`config.mk`:
```
export PLATFORM = ihp-sg13g2
export DESIGN_NAME = core_l1_port
export DESIGN_NICKNAME = d
export VERILOG_FILES = /design/src/rtl/core_l1_port_pkg.sv /design/src/rtl/core_l1_port.sv
export SDC_FILE = /design/constraint.sdc
export NUM_CORES = 1
export LEC_CHECK = 0
export BUFFER_PORTS_ARGS = -buffer_cell sg13g2_buf_2
export CORE_ASPECT_RATIO = 1.25
export CORE_MARGIN = 35
export CORE_UTILIZATION = 35
export CTS_CLUSTER_SIZE = 4
export DETAILED_ROUTE_END_ITERATION = 10
export GPL_TIMING_DRIVEN = 0
export HOLD_SLACK_MARGIN = 0.03
export SLEW_MARGIN = 20
export SYNTH_ARGS = -nofsm -noshare
export SYNTH_HDL_FRONTEND = slang
export SYNTH_SLANG_ARGS = --single-unit
```
`constraint.sdc`:
```
create_clock -name clk -period 1.05 [get_ports clk]
set_input_delay 0.105 -clock clk [delete_from_list [all_inputs] [get_ports clk]]
set_output_delay 0.105 -clock clk [all_outputs]
set_load 0.005 [all_outputs]
```
`src/rtl/core_l1_port_pkg.sv`:
```
// Shared types and default widths for the core-to-L1 load/store port.
package core_l1_port_pkg;

    // Lifecycle of one outstanding-table entry
    typedef enum logic [1:0] {
        ENT_FREE = 2'd0,
        ENT_PEND = 2'd1,
        ENT_DONE = 2'd2
    } ent_state_e;

    localparam int ADDR_W_DEF = 32;
    localparam int DATA_W_DEF = 32;
    localparam int TAG_W_DEF  = 2;

endpackage

```
`src/rtl/core_l1_port.sv`:
```
// Core-side load/store port: tags ops to L1, tracks out-of-order responses, retires results in order.
// Optional counters stat_issued/stat_stall when CORE_L1_PORT_STATS_EN is defined.
//
// state    | meaning
// ENT_FREE | slot unused, may be allocated at tail
// ENT_PEND | request issued, waiting for L1 response
// ENT_DONE | response captured, waiting to retire at head
module core_l1_port
    import core_l1_port_pkg::*;
#(
    parameter int ADDR_W = ADDR_W_DEF,
    parameter int DATA_W = DATA_W_DEF,
    parameter int TAG_W  = TAG_W_DEF,
    localparam int BE_W  = DATA_W / 8
) (
    input  logic              clk,
    input  logic              rst_n,

    input  logic              op_valid,
    output logic              op_ready,
    input  logic              op_we,
    input  logic [ADDR_W-1:0] op_addr,
    input  logic [DATA_W-1:0] op_wdata,
    input  logic [BE_W-1:0]   op_be,

    output logic              res_valid,
    input  logic              res_ready,
    output logic              res_we,
    output logic [DATA_W-1:0] res_rdata,

    output logic              req_valid,
    input  logic              req_ready,
    output logic              req_we,
    output logic [ADDR_W-1:0] req_addr,
    output logic [DATA_W-1:0] req_wdata,
    output logic [BE_W-1:0]   req_be,
    output logic [TAG_W-1:0]  req_tag,

    input  logic              rsp_valid,
    input  logic [TAG_W-1:0]  rsp_tag,
    input  logic [DATA_W-1:0] rsp_rdata,

    output logic              err_unexp
`ifdef CORE_L1_PORT_STATS_EN
    ,
    output logic [31:0]       stat_issued,
    output logic [31:0]       stat_stall
`endif
);

    localparam int DEPTH = 2 ** TAG_W;
    localparam logic [TAG_W:0] DEPTH_CNT = (TAG_W + 1)'(DEPTH);

    ent_state_e        ent_state [DEPTH];
    logic              ent_we    [DEPTH];
    logic [DATA_W-1:0] ent_data  [DEPTH];

    logic [TAG_W-1:0]  head;
    logic [TAG_W-1:0]  tail;
    logic [TAG_W:0]    count;
    logic              run_q;

    logic              full;
    logic              issue;
    logic              retire;
    logic              rsp_hit;

    // run_q holds the handshakes low while reset is asserted and for the first edge after
    assign full      = (count == DEPTH_CNT);
    assign req_valid = run_q && op_valid && !full;
    assign op_ready  = run_q && req_ready && !full;
    assign req_we    = op_we;
    assign req_addr  = op_addr;
    assign req_wdata = op_wdata;
    assign req_be    = op_be;
    assign req_tag   = tail;

    assign res_valid = (ent_state[head] == ENT_DONE);
    assign res_we    = ent_we[head];
    assign res_rdata = ent_data[head];

    assign issue   = req_valid && req_ready;
    assign retire  = res_valid && res_ready;
    assign rsp_hit = rsp_valid && (ent_state[rsp_tag] == ENT_PEND);

    // Issue targets a FREE tail, retire a DONE head and a hit a PEND entry, so the three never collide
    always_ff @(posedge clk or negedge rst_n) begin
        if (!rst_n) begin
            for (int i = 0; i < DEPTH; i++) begin
                ent_state[i] <= ENT_FREE;
                ent_we[i]    <= 1'b0;
                ent_data[i]  <= '0;
            end
            head      <= '0;
            tail      <= '0;
            count     <= '0;
            run_q     <= 1'b0;
            err_unexp <= 1'b0;
        end else begin
            run_q <= 1'b1;
            if (issue) begin
                ent_state[tail] <= ENT_PEND;
                ent_we[tail]    <= op_we;
                tail            <= tail + 1'b1;
            end
            if (rsp_hit) begin
                ent_state[rsp_tag] <= ENT_DONE;
                ent_data[rsp_tag]  <= rsp_rdata;
            end
            if (rsp_valid && !rsp_hit) begin
                err_unexp <= 1'b1;
            end
            if (retire) begin
                ent_state[head] <= ENT_FREE;
                head            <= head + 1'b1;
            end
            case ({issue, retire})
                2'b10:   count <= count + 1'b1;
                2'b01:   count <= count - 1'b1;
                default: count <= count;
            endcase
        end
    end

`ifdef CORE_L1_PORT_STATS_EN
    always_ff @(posedge clk or negedge rst_n) begin
        if (!rst_n) begin
            stat_issued <= '0;
            stat_stall  <= '0;
        end else begin
            if (issue) begin
                stat_issued <= stat_issued + 32'd1;
            end
            if (op_valid && !op_ready) begin
                stat_stall <= stat_stall + 32'd1;
            end
        end
    end
`endif

endmodule

```
==> results of run 1 <==
[critical path: cells and delay by family, from the launching register on]
| kind | cells | cell delay, ps |
|---|---|---|
| compound gates | 3 | 250 |
| simple gates | 2 | 180 |
| flops | 1 | 180 |
| buf+inv | 8 | 610 |
[routing by layer]
layer,vias up,routed length (um)
Metal3,66,14900
Metal4,0,549
Metal1,2571,-
Metal2,2427,19100
Metal5,-,0
[synth_stat cells (all sizes together)]
cell,instances,share of area (%)
or2,1,0.072
a21oi,13,0.97
mux2,133,19
nand4,2,0.17
o21ai,6,0.43
and4,2,0.23
and2,2,0.16
nand3,3,0.21
and3,1,0.10
a221oi,2,0.23
mux4,34,10
nand2,4,0.26
a22oi,1,0.086
nor2b,5,0.41
nor3,5,0.41
buf,97,7.1
tiehi,1,0.057
nand3b,3,0.30
nor2,6,0.37
xnor2,5,0.57
nand2b,8,0.57
dfrbpq,149,58
a21o,1,0.10
inv,8,0.34
[state kept, by name (all words and copies together), names as in the netlist]
register,flops
ent_data,128
ent_state,8
ent_we,4
count,3
head,2
req_tag,2
err_unexp,1
run_q,1
[area by class of cell]
| class | count | area, um^2 |
|---|---|---|
| plain buffers | 91 | 1210 |
| clock buffers | 49 | 1500 |
| clock inverters | 11 | 59.9 |
| fillers | 1790 | 16600 |
| inverters | 8 | 43.5 |
| multi-input cells | 237 | 4510 |
| flip-flops and latches | 149 | 7320 |
| tie cells | 1 | 7.26 |
| repair buffers | 302 | 4090 |
[logic make-up (layout without fill, tap and decap cells)]
logic type | count (synthesis) | count (layout) | synth area share [%]
and+or+nand+nor | 42 | 42 | 3.28
AOI/OAI and AO/OA | 23 | 23 | 1.82
xor gates and xnor gates | 5 | 5 | 0.572
muxes | 167 | 167 | 29.2
other | 1 | 1 | 0.0572
DFF | 149 | 149 | 57.6
buffers and inverters | 105 | 461 | 7.48
[worst paths after layout]
check,from,endpoint,slack [ps],cells past startpoint
max,ent_state[3],err_unexp,-300,13
min in group asynchronous,rst_n,ent_data[85],120,2
max in group asynchronous,rst_n,ent_data[24],360,4
min,rsp_tag[1],err_unexp,90,4
max reg2reg,ent_state[3],err_unexp,-300,13
min reg2reg,err_unexp,err_unexp,290,1
[power by group]
| group | switching [mW] | internal [mW] |
|---|---|---|
| Combinational | 2.71 | 5.36 |
| Clock | 2.03 | 4.54 |
| Sequential | 0.995 | 11.4 |
[per-stage QoR]
step | setup slack (ps) | total power, mW | instance area [um^2]
after floorplan | 79.6 | 16.0 | 12700
after global placement | -1040 | 18.2 | 14000
after detailed placement | -867 | 18.6 | 14400
after CTS | -297 | 26.8 | 17900
after global routing | -363 | 28.2 | 18700
final | -297 | 27.1 | 18700
[what timing repair did]
item	CTS	global route
setup buffers	41	32
pin swaps	6	13
setup endpoints to repair	147	150
endpoints found under the hold margin	134	0
hold buffers	36	0
resized for setup	122	57
==> metrics.md, run 1 <==
| Metric | Value |
|---|---|
| Number of top-level pins | 217 |
| Final-stage net count | 948 |
| Kind of end point of the critical path | flop |
| Total power per unit cell area | about 1400 nW/um^2 |
| Metal3 GRT Util | 10.3% |
| Last weighted congestion value of the routability-driven placer | 0.608 |
| Busiest layer in global routing | Metal2 |
| Total number of vias | 5064 |
| First-pass GRT wire length | between 40000 and 50000 um |
| Maximum clock rate | 0.742 GHz |
| Area added between synthesis and finish | 47.8% |
| CTS Buffer Depth | 3 |
| Max-cap violations | 0 |
| Maximum vdd ir drop | 11.3 mV |
| Final worst-path cycle share | 128% |
| Violated checks | max-fanout violations, negative setup slack |
| Cell count after placement | 686 |
| Pins over their fanout limit | 1 |
| Area of the mapped netlist | between 10000 and 15000 um^2 |
| TritonCTS Sinks | 149 |
| #FFs+latches synth | 149 |
| Tapcells | 0 |
| Run status | finished, violations left |
| Synth Instances | about 500 |
| Clock H-tree levels | 5 |
| Number of remaining DRC errors | 0 |
| List of cells traversed by the critical path | nand2b_2 > buf_1 > buf_1 > buf_1 > buf_1 > buf_1 > buf_2 > buf_1 > buf_1 > o21ai_1 > o21ai_1 > o21ai_1 > nand2b_1 |
| Post-detailed-route wirelength per cell | ~41 um |
| Fraction of final layout cells sized beyond drive strength 1 | 35.6% |
| Largest stage delay on the critical path | between 150 and 200 ps |
| Overflow left after global routing | 0 |
| Initial antenna violation count | 0 |
| CP max FO | 3 |
| Synthesized netlist net count | around 600 |
| Pin slew with the least headroom to its limit | 236 ps |
| Most common cell on crit path | buf_1 |
| Number of global-route vias before repair | ~5.5k |
| Estimated wirelength of the detail-placed design | 26500 um |
| Clock-pin slew reported for the worst setup and hold paths after clock tree synthesis | 30 ps |
| Chip Height | 283 um |
| Maximum number of pins on one net before global-route repair | 17 |
| Most frequent standard cell in the layout excluding fill and tap cells | buf_2 |
| Number of cell rows | 55 |
| Unrepaired setup endpoints after global routing | yes |
| Slowest stage cell, crit path | dfrbpq_2 |
| Critical Setup Path Class | flop to flop |
| CP Data Required Time | 1290 ps |
| Number of optimization iterations in the first detailed-route pass | 4 |
| Setup violators final | 100 |
| Number of warnings reported in the yosys synthesis log | 1 |
| Final ANT Viol Nets | 0 |
| Sum Neg Setup Slack | -8800 ps |
| Slew HR | 90.6% |
| Port-buffer cells | 146 |
| Shortest clock period the worst path allows after layout | 1350 ps |
| CTS tree | built |
| Unique masters post-synth | 33 |
| Die Area | 68000 um^2 |
| Cell Count, Final, Fillers Out | 848 |
| Least setup slack across all paths after layout | -297 ps |
| Type of the worst min-delay path | input pin to flop |
| Leakage power | 1250 nW |
| Fin util | 53.1% |
| Via count normalized by instance count | 5.97 |
| Worst hold margin | 86.9 ps |
| Initial standard-cell utilization of the core | approximately 36% |
| Global Route Metal2 Usage | between 10% and 20% |
| Worst Path Arrival | 1590 ps |
| Worst skew pair latency | 370 ps |
| Slew Viols, Final | 0 |
| Final Hold Violating Endpoints | 0 |
| Global routing Metal4 resource utilization | 0.301% |
| Area of the core | about 35000 um^2 |
| Die Span X | 240 um |
| Post-Synthesis Mean Instance Area | 25.8 um^2 |
| Max Clock Skew | 4.64 ps |
| Commonest cells after routing, fill and taps aside | 159 x buf_2, 138 x dfrbpq_1, 136 x buf_1 |
| Startpoint class of the critical path | flop |
| Clock buffers created by TritonCTS | just under 50 |
| First-iteration detailed-routing DRC count | a little over 200 |
| Total wirelength of the detailed-routed design | roughly 35000 um |
| Final antenna diode count | 0 |
| Overall routing resource usage | 6.55% |
| Clk root buf | buf_8 |
| Sequential fraction of the synthesis area | 57.6% |
(Power assumes the default switching activity.)
==> inputs of run 2 (changes only) <==
--- a/config.mk
+++ b/config.mk
@@ -6,9 +6,10 @@
 export NUM_CORES = 1
 export LEC_CHECK = 0
 export BUFFER_PORTS_ARGS = -buffer_cell sg13g2_buf_2
-export CORE_ASPECT_RATIO = 1.25
+export CORE_ASPECT_RATIO = 0.9
 export CORE_MARGIN = 35
 export CORE_UTILIZATION = 35
+export CTS_BUF_LIST = sg13g2_buf_4 sg13g2_buf_8
 export CTS_CLUSTER_SIZE = 4
 export DETAILED_ROUTE_END_ITERATION = 10
 export GPL_TIMING_DRIVEN = 0
==> run 2 against run 1 <==
Net effect: the flow still finishes with violations (max-fanout violations, negative setup slack); clock skew increased by 7.7 ps; register-to-register slack better by 230 ps; sequential cell count unchanged; critical endpoint is now res_rdata[30]; largest cell class unchanged.
==> metrics.md, run 2 (synthesized netlist as in run 1, its figures left out) <==
| Metric | Value |
|---|---|
| Die Area | 67800 um^2 |
| Total number of vias | 4797 |
| Number of cell rows | 47 |
| Comb power frac | between 20 and 30% |
| List of cells traversed by the critical path | buf_1 > buf_8 > buf_8 > buf_16 > mux4_1 > buf_2 |
| Sum Neg Setup Slack | -4520 ps |
| Number of top-level pins | 217 |
| Clk root buf | buf_8 |
| Final Hold Violating Endpoints | 0 |
| Sequential cell fraction of total power | 49.1% |
| CP Data Required Time | 940 ps |
| Reported net switching power | about 5.4 mW |
| Total power | 25.2 mW |
| Pin slew with the least headroom to its limit | between 200 and 250 ps |
| Port-buffer cells | 146 |
| Most frequent standard cell in the layout excluding fill and tap cells | buf_2 |
| Power Internal | 19.9 mW |
| Clock-pin slew reported for the worst setup and hold paths after clock tree synthesis | 30 ps |
| Global routing Metal4 resource utilization | 0% |
| Metal3 GRT Util | a little under a tenth |
| Area of the core | 35600 um^2 |
| Filler cell count in the final layout | 1892 |
| Shortest clock period the worst path allows after layout | 1260 ps |
| Pins over their fanout limit | 1 |
| Violated checks | max-fanout violations, negative setup slack |
| Number of optimization iterations in the first detailed-route pass | 4 |
| Worst setup slack before clock tree synthesis | -864 ps |
| Post-Place Cell Area | 14300 um^2 |
| Initial antenna violation count | 0 |
| Worst hold margin | 94.4 ps |
| Slowest stage cell, crit path | mux4_1 |
| Kind of end point of the critical path | output pin |
| Maximum vdd ir drop | 22.5 mV |
| Run status | finished, violations left |
| CP max FO | 8 |
| Overflow left after global routing | 0 |
| Type of the worst min-delay path | input pin to async pin |
| Post-route cell area | around 18000 um^2 |
| Max-cap violations | 0 |
| Largest registers | ent_data x128, ent_state x8, ent_we x4 |
| Die Span X | 271 um |
| Least setup slack across all paths after layout | -209 ps |
| Worst skew pair latency | 310 ps |
| Setup violators final | 36 |
| Final-stage net count | 917 |
| Via count normalized by instance count | between 5 and 6 |
| R2R Path End | count[1] |
| Unrepaired setup endpoints after global routing | yes |
| Post-detailed-route wirelength per cell | 40.3 um |
| Largest stage delay on the critical path | 240 ps |
| Total wirelength of the detailed-routed design | 32900 um |
| Total power per unit cell area | 1440 nW/um^2 |
| Cell Count, Final, Fillers Out | 817 |
| Commonest cells after routing, fill and taps aside | 157 x buf_2, 142 x dfrbpq_1, 133 x mux2_1 |
| Estimated wirelength of the detail-placed design | 25500 um |
| Register containing the most flip-flops in the final layout | ent_data |
| Max reg flops | ~130 |
| First-pass GRT wire length | around 46000 um |
| Startpoint class of the critical path | flop |
| Clock network fraction of design power | about a fifth |
| Maximum number of pins on one net before global-route repair | 17 |
| Worst Path Arrival | 1150 ps |
| Buffering stage count on the worst path with inverters included | 5 |
| First-iteration detailed-routing DRC count | 197 |
| Maximum clock rate | 0.794 GHz |
| Worst reg2reg path startpoint | head[1] |
| Last weighted congestion value of the routability-driven placer | roughly 0.55 |
| Final worst-path cycle share | 120% |
| Most common cell on crit path | buf_8 |
| Final antenna diode count | 0 |
| Cell count after placement | slightly below 700 |
| Clock buffers created by TritonCTS | 49 |
| Chip Height | roughly 250 um |
| Fraction of final layout cells sized beyond drive strength 1 | 34.5% |
| Initial standard-cell utilization of the core | 35.7% |
| Busiest layer in global routing | Metal2 |
| Slew Viols, Final | 0 |
| Critical path origin | head[1] |
| Slew HR | 90.5% |
| Global Route Metal2 Usage | 16.2% |
| Max Clock Skew | roughly 12 ps |
| Number of remaining DRC errors | 0 |
| Kind of cell with the highest combined delay on the critical path | buffers and inverters |
| Tapcells | 0 |
| CTS Buffer Depth | 3 |
| TritonCTS Sinks | roughly 150 |
| CTS tree | built |
| Number of global-route vias before repair | ~5.5k |
| Switching power as a share of total power | approximately a fifth |
| Reg2Reg Depth | 8 |
| Register-to-Register Setup Slack | -70 ps |
| Clock H-tree levels | 5 |
| Overall routing resource usage | under 10% |
| Fin util | 49.5% |
| Area added between synthesis and finish | 38.7% |
| Critical Setup Path Class | flop to output pin |
| Final ANT Viol Nets | 0 |
| Leakage power | 1300 nW |
-- run 2: cell type report --
class / count / area, um^2 / share of cell area (%)
tie: 1 / 7.26 / 0.0413
clock buffer: 49 / 1160 / 6.57
multi-input combinational: 237 / 4470 / 25.4
timing repair buffer: 269 / 3410 / 19.4
clock inverter: 11 / 59.9 / 0.340
sequential: 149 / 7310 / 41.6
buffer: 93 / 1140 / 6.46
inverter: 8 / 43.5 / 0.248
-- run 2: per-layer routing --
metal   wire length, um  up-vias  share of wire (%)
Metal1                -     2512                  -
Metal2            19600     2269                 60
Metal3            13200       16                 40
Metal4               94        0               0.29
Metal5                0        -                  0
-- run 2: repair_timing --
item	4_1_cts	5_1_grt
hold buffers	34	0
setup endpoints to repair	166	110
setup buffers	30	18
resized for setup	115	26
pin swaps	5	7
hold endpoints to repair	133	0
-- run 2: power groups by stage --
stage,Clock [mW],Combinational (mW),Sequential [mW]
finish,5.28,7.56,12.4
global route,5.61,8.13,12.6
CTS,5.34,7.45,12.4
detailed placement,0,6.20,12.4
global placement,0,5.93,12.3
floorplan,0,3.97,12.1
-- run 2: worst max path at each step --
stage	slack (ps)	to	depth (start not counted)
floorplan	80	ent_data[10]	5
global placement	-1060	ent_data[57]	1
detailed placement	-860	res_rdata[23]	7
CTS	-240	res_rdata[23]	6
global route	-270	res_rdata[30]	6
finish	-210	res_rdata[30]	6
-- run 2: worst reg2reg max path, stage by stage, from the launching register on --
cell,delay (ps)
dfrbpq_2,190
buf_1,90
buf_8,80
inv_1,50
mux4_1,170
buf_2,110
and2_2,100
a22oi_1,90
xnor2_1,110
==> inputs of run 3 (changes only) <==
--- a/config.mk
+++ b/config.mk
@@ -6,6 +6,8 @@
 export NUM_CORES = 1
 export LEC_CHECK = 0
 export BUFFER_PORTS_ARGS = -buffer_cell sg13g2_buf_2
+export CELL_PAD_IN_SITES_DETAIL_PLACEMENT = 1
+export CELL_PAD_IN_SITES_GLOBAL_PLACEMENT = 2
 export CORE_ASPECT_RATIO = 0.9
 export CORE_MARGIN = 35
 export CORE_UTILIZATION = 35
@@ -14,6 +16,7 @@
 export DETAILED_ROUTE_END_ITERATION = 10
 export GPL_TIMING_DRIVEN = 0
 export HOLD_SLACK_MARGIN = 0.03
+export PLACE_DENSITY_LB_ADDON = 0.1
 export SLEW_MARGIN = 20
 export SYNTH_ARGS = -nofsm -noshare
 export SYNTH_HDL_FRONTEND = slang
==> run 3 against run 2 <==
Net effect: the flow still finishes with violations (max-fanout violations, negative setup slack); fmax is 1.9% higher; first-iteration DRC count decreased by 15%; die area stayed put; final area up 3.4%; cell count up 2.3%; non-clock buffer count grew 19; worst hold slack better by 53 ps; sequential cell count stayed put; clock skew is 7.3 ps lower; critical endpoint is now res_rdata[25].
==> metrics.md, run 3 (synthesized netlist as in run 1, its figures left out) <==
| Metric | Value |
|---|---|
| Maximum clock rate | between 0.8 and 0.9 GHz |
| Multi-input combinational cell area | approximately 4500 um^2 |
| Leakage power | 1210 nW |
| Filler cell count in the final layout | around 2.1k |
| Unrepaired setup endpoints after global routing | yes |
| Slew HR | 90.1% |
| Number of top-level pins | ~220 |
| Least setup slack across all paths after layout | -185 ps |
| Pin slew with the least headroom to its limit | roughly 250 ps |
| Clock-pin slew reported for the worst setup and hold paths after clock tree synthesis | 30 ps |
| Sum Neg Setup Slack | -5710 ps |
| Startpoint class of the critical path | flop |
| Number of global-route vias before repair | roughly 5.6k |
| Clock H-tree levels | 5 |
| Initial standard-cell utilization of the core | 35.7% |
| Estimated wirelength of the detail-placed design | 25300 um |
| Fraction of final layout cells sized beyond drive strength 1 | 35.8% |
| Total power | around 25 mW |
| Post-Place Cell Area | 14300 um^2 |
| Shortest clock period the worst path allows after layout | 1230 ps |
| Clock buffers created by TritonCTS | just under 50 |
| Commonest cells after routing, fill and taps aside | 160 x buf_2, 141 x dfrbpq_1, 133 x mux2_1 |
| Max-cap violations | 0 |
| Number of cell rows | 47 |
| Total power per unit cell area | approximately 1400 nW/um^2 |
| Setup violators final | 62 |
| Uppermost layer routed | Metal4 |
| Type of the worst min-delay path | input pin to flop |
| Overflow left after global routing | 0 |
| Worst Path Arrival | 1130 ps |
| Chip Height | 251 um |
| Fin util | 51.1% |
| Overall routing resource usage | under 10% |
| Die Area | 67800 um^2 |
| Combined flip-flop and latch cell area | 7310 um^2 |
| Final worst-path cycle share | 118% |
| Routed Metal2 length | 18500 um |
| CP Data Required Time | 940 ps |
| Kind of end point of the critical path | output pin |
| Most frequent standard cell in the layout excluding fill and tap cells | buf_2 |
| Clk root buf | buf_8 |
| Cell Count, Final, Fillers Out | 836 |
| Maximum vdd ir drop | ~17 mV |
| Final ANT Viol Nets | 0 |
| List of cells traversed by the critical path | buf_8 > buf_16 > buf_16 > buf_16 > mux4_1 > buf_2 |
| Critical Setup Path Class | flop to output pin |
| Violated checks | max-fanout violations, negative setup slack |
| Total number of vias | 4859 |
| First-iteration detailed-routing DRC count | 167 |
| Most common cell on crit path | buf_16 |
| Register containing the most flip-flops in the final layout | ent_data |
| Final Hold Violating Endpoints | 0 |
| CTS Buffer Depth | 3 |
| Max reg flops | 128 |
| Run status | finished, violations left |
| Post-route cell area | 18200 um^2 |
| Pins over their fanout limit | 1 |
| Maximum number of pins on one net before global-route repair | 17 |
| Area added between synthesis and finish | 43.3% |
| Largest stage delay on the critical path | around 240 ps |
| Via count normalized by instance count | between 5 and 6 |
| Die Span X | 271 um |
| Max Clock Skew | between 4 and 5 ps |
| Post-detailed-route wirelength per cell | 40.0 um |
| Area of the core | 35600 um^2 |
| Worst hold margin | 148 ps |
| Initial antenna violation count | 0 |
| Kind of cell with the highest combined delay on the critical path | buffers and inverters |
| Buffering stage count on the worst path with inverters included | 5 |
| Worst skew pair latency | 300 ps |
| CTS tree | built |
| Final antenna diode count | 0 |
| First-pass GRT wire length | 46700 um |
| Last weighted congestion value of the routability-driven placer | 0.583 |
| TritonCTS Sinks | between 100 and 150 |
| Total wirelength of the detailed-routed design | between 30000 and 40000 um |
| Final-stage net count | 936 |
| Slowest stage cell, crit path | mux4_1 |
| Port-buffer cells | ~150 |
| Cell count after placement | 683 |
| Slew Viols, Final | 0 |
| Metal3 Wirelength | around 15000 um |
| Number of remaining DRC errors | 0 |
| Number of optimization iterations in the first detailed-route pass | 4 |
| Worst setup slack before clock tree synthesis | -834 ps |
| Largest registers | ent_data x128, ent_state x8, ent_we x4 |
| Routed wire length on Metal4 | 36 um |
| Tapcells | 0 |
| CP max FO | 8 |
run 3: cell types whose count changed in the layout (fill, tap and decap cells not counted), sizes merged:
cell,before,now
buf,377,396
run 3: worst register-to-register path, stage delays in order, from the launching register on:
cell and delay, ps:
dfrbpq_2 200, buf_8 80, mux4_1 290, buf_1 110
nand2_2 40, buf_4 100, nor2_2 40, a221oi_1 130
run 3: final cells by class:
| type | count | area share (%) |
|---|---|---|
| flip-flops and latches | 149 | 40.2 |
| multi-input cells | 237 | 24.7 |
| repair buffers | 289 | 21.4 |
| plain buffers | 92 | 6.65 |
| clock buffers | 49 | 6.36 |
| clock inverters | 11 | 0.329 |
| inverters | 8 | 0.240 |
| tie cells | 1 | 0.0399 |
run 3: power breakdown:
| part | switching [mW] | internal, mW |
|---|---|---|
| clock | 1.82 | 3.44 |
| sequential | 0.986 | 11.4 |
| combinational | 2.51 | 5.16 |
| total | 5.32 | 20.0 |
run 3: worst paths after layout:
kind                             from            end  slack [ps]  depth (start not counted)
max in group asynchronous       rst_n   ent_state[2]         100                          5
setup reg to reg              head[0]   ent_state[2]         -80                          7
setup / recovery              head[1]  res_rdata[25]        -180                          6
hold reg to reg             err_unexp      err_unexp         290                          1
min in group asynchronous       rst_n   ent_data[98]         380                          3
hold / removal             rsp_tag[1]      err_unexp         150                          4
run 3: what timing repair did:
| item | CTS | global route |
|---|---|---|
| hold buffers | 34 | 0 |
| setup endpoints to repair | 164 | 165 |
| setup buffers | 42 | 32 |
| gates resized for setup | 134 | 40 |
| endpoints found under the hold margin | 131 | 0 |
| pin swaps | 6 | 10 |
run 3: metal layers:
layer | GRT usage [%] | up-vias
Metal1 | - | 2547
Metal2 | 15.2 | 2302
Metal3 | 10.3 | 10
Metal4 | 0 | 0
Metal5 | 0 | -
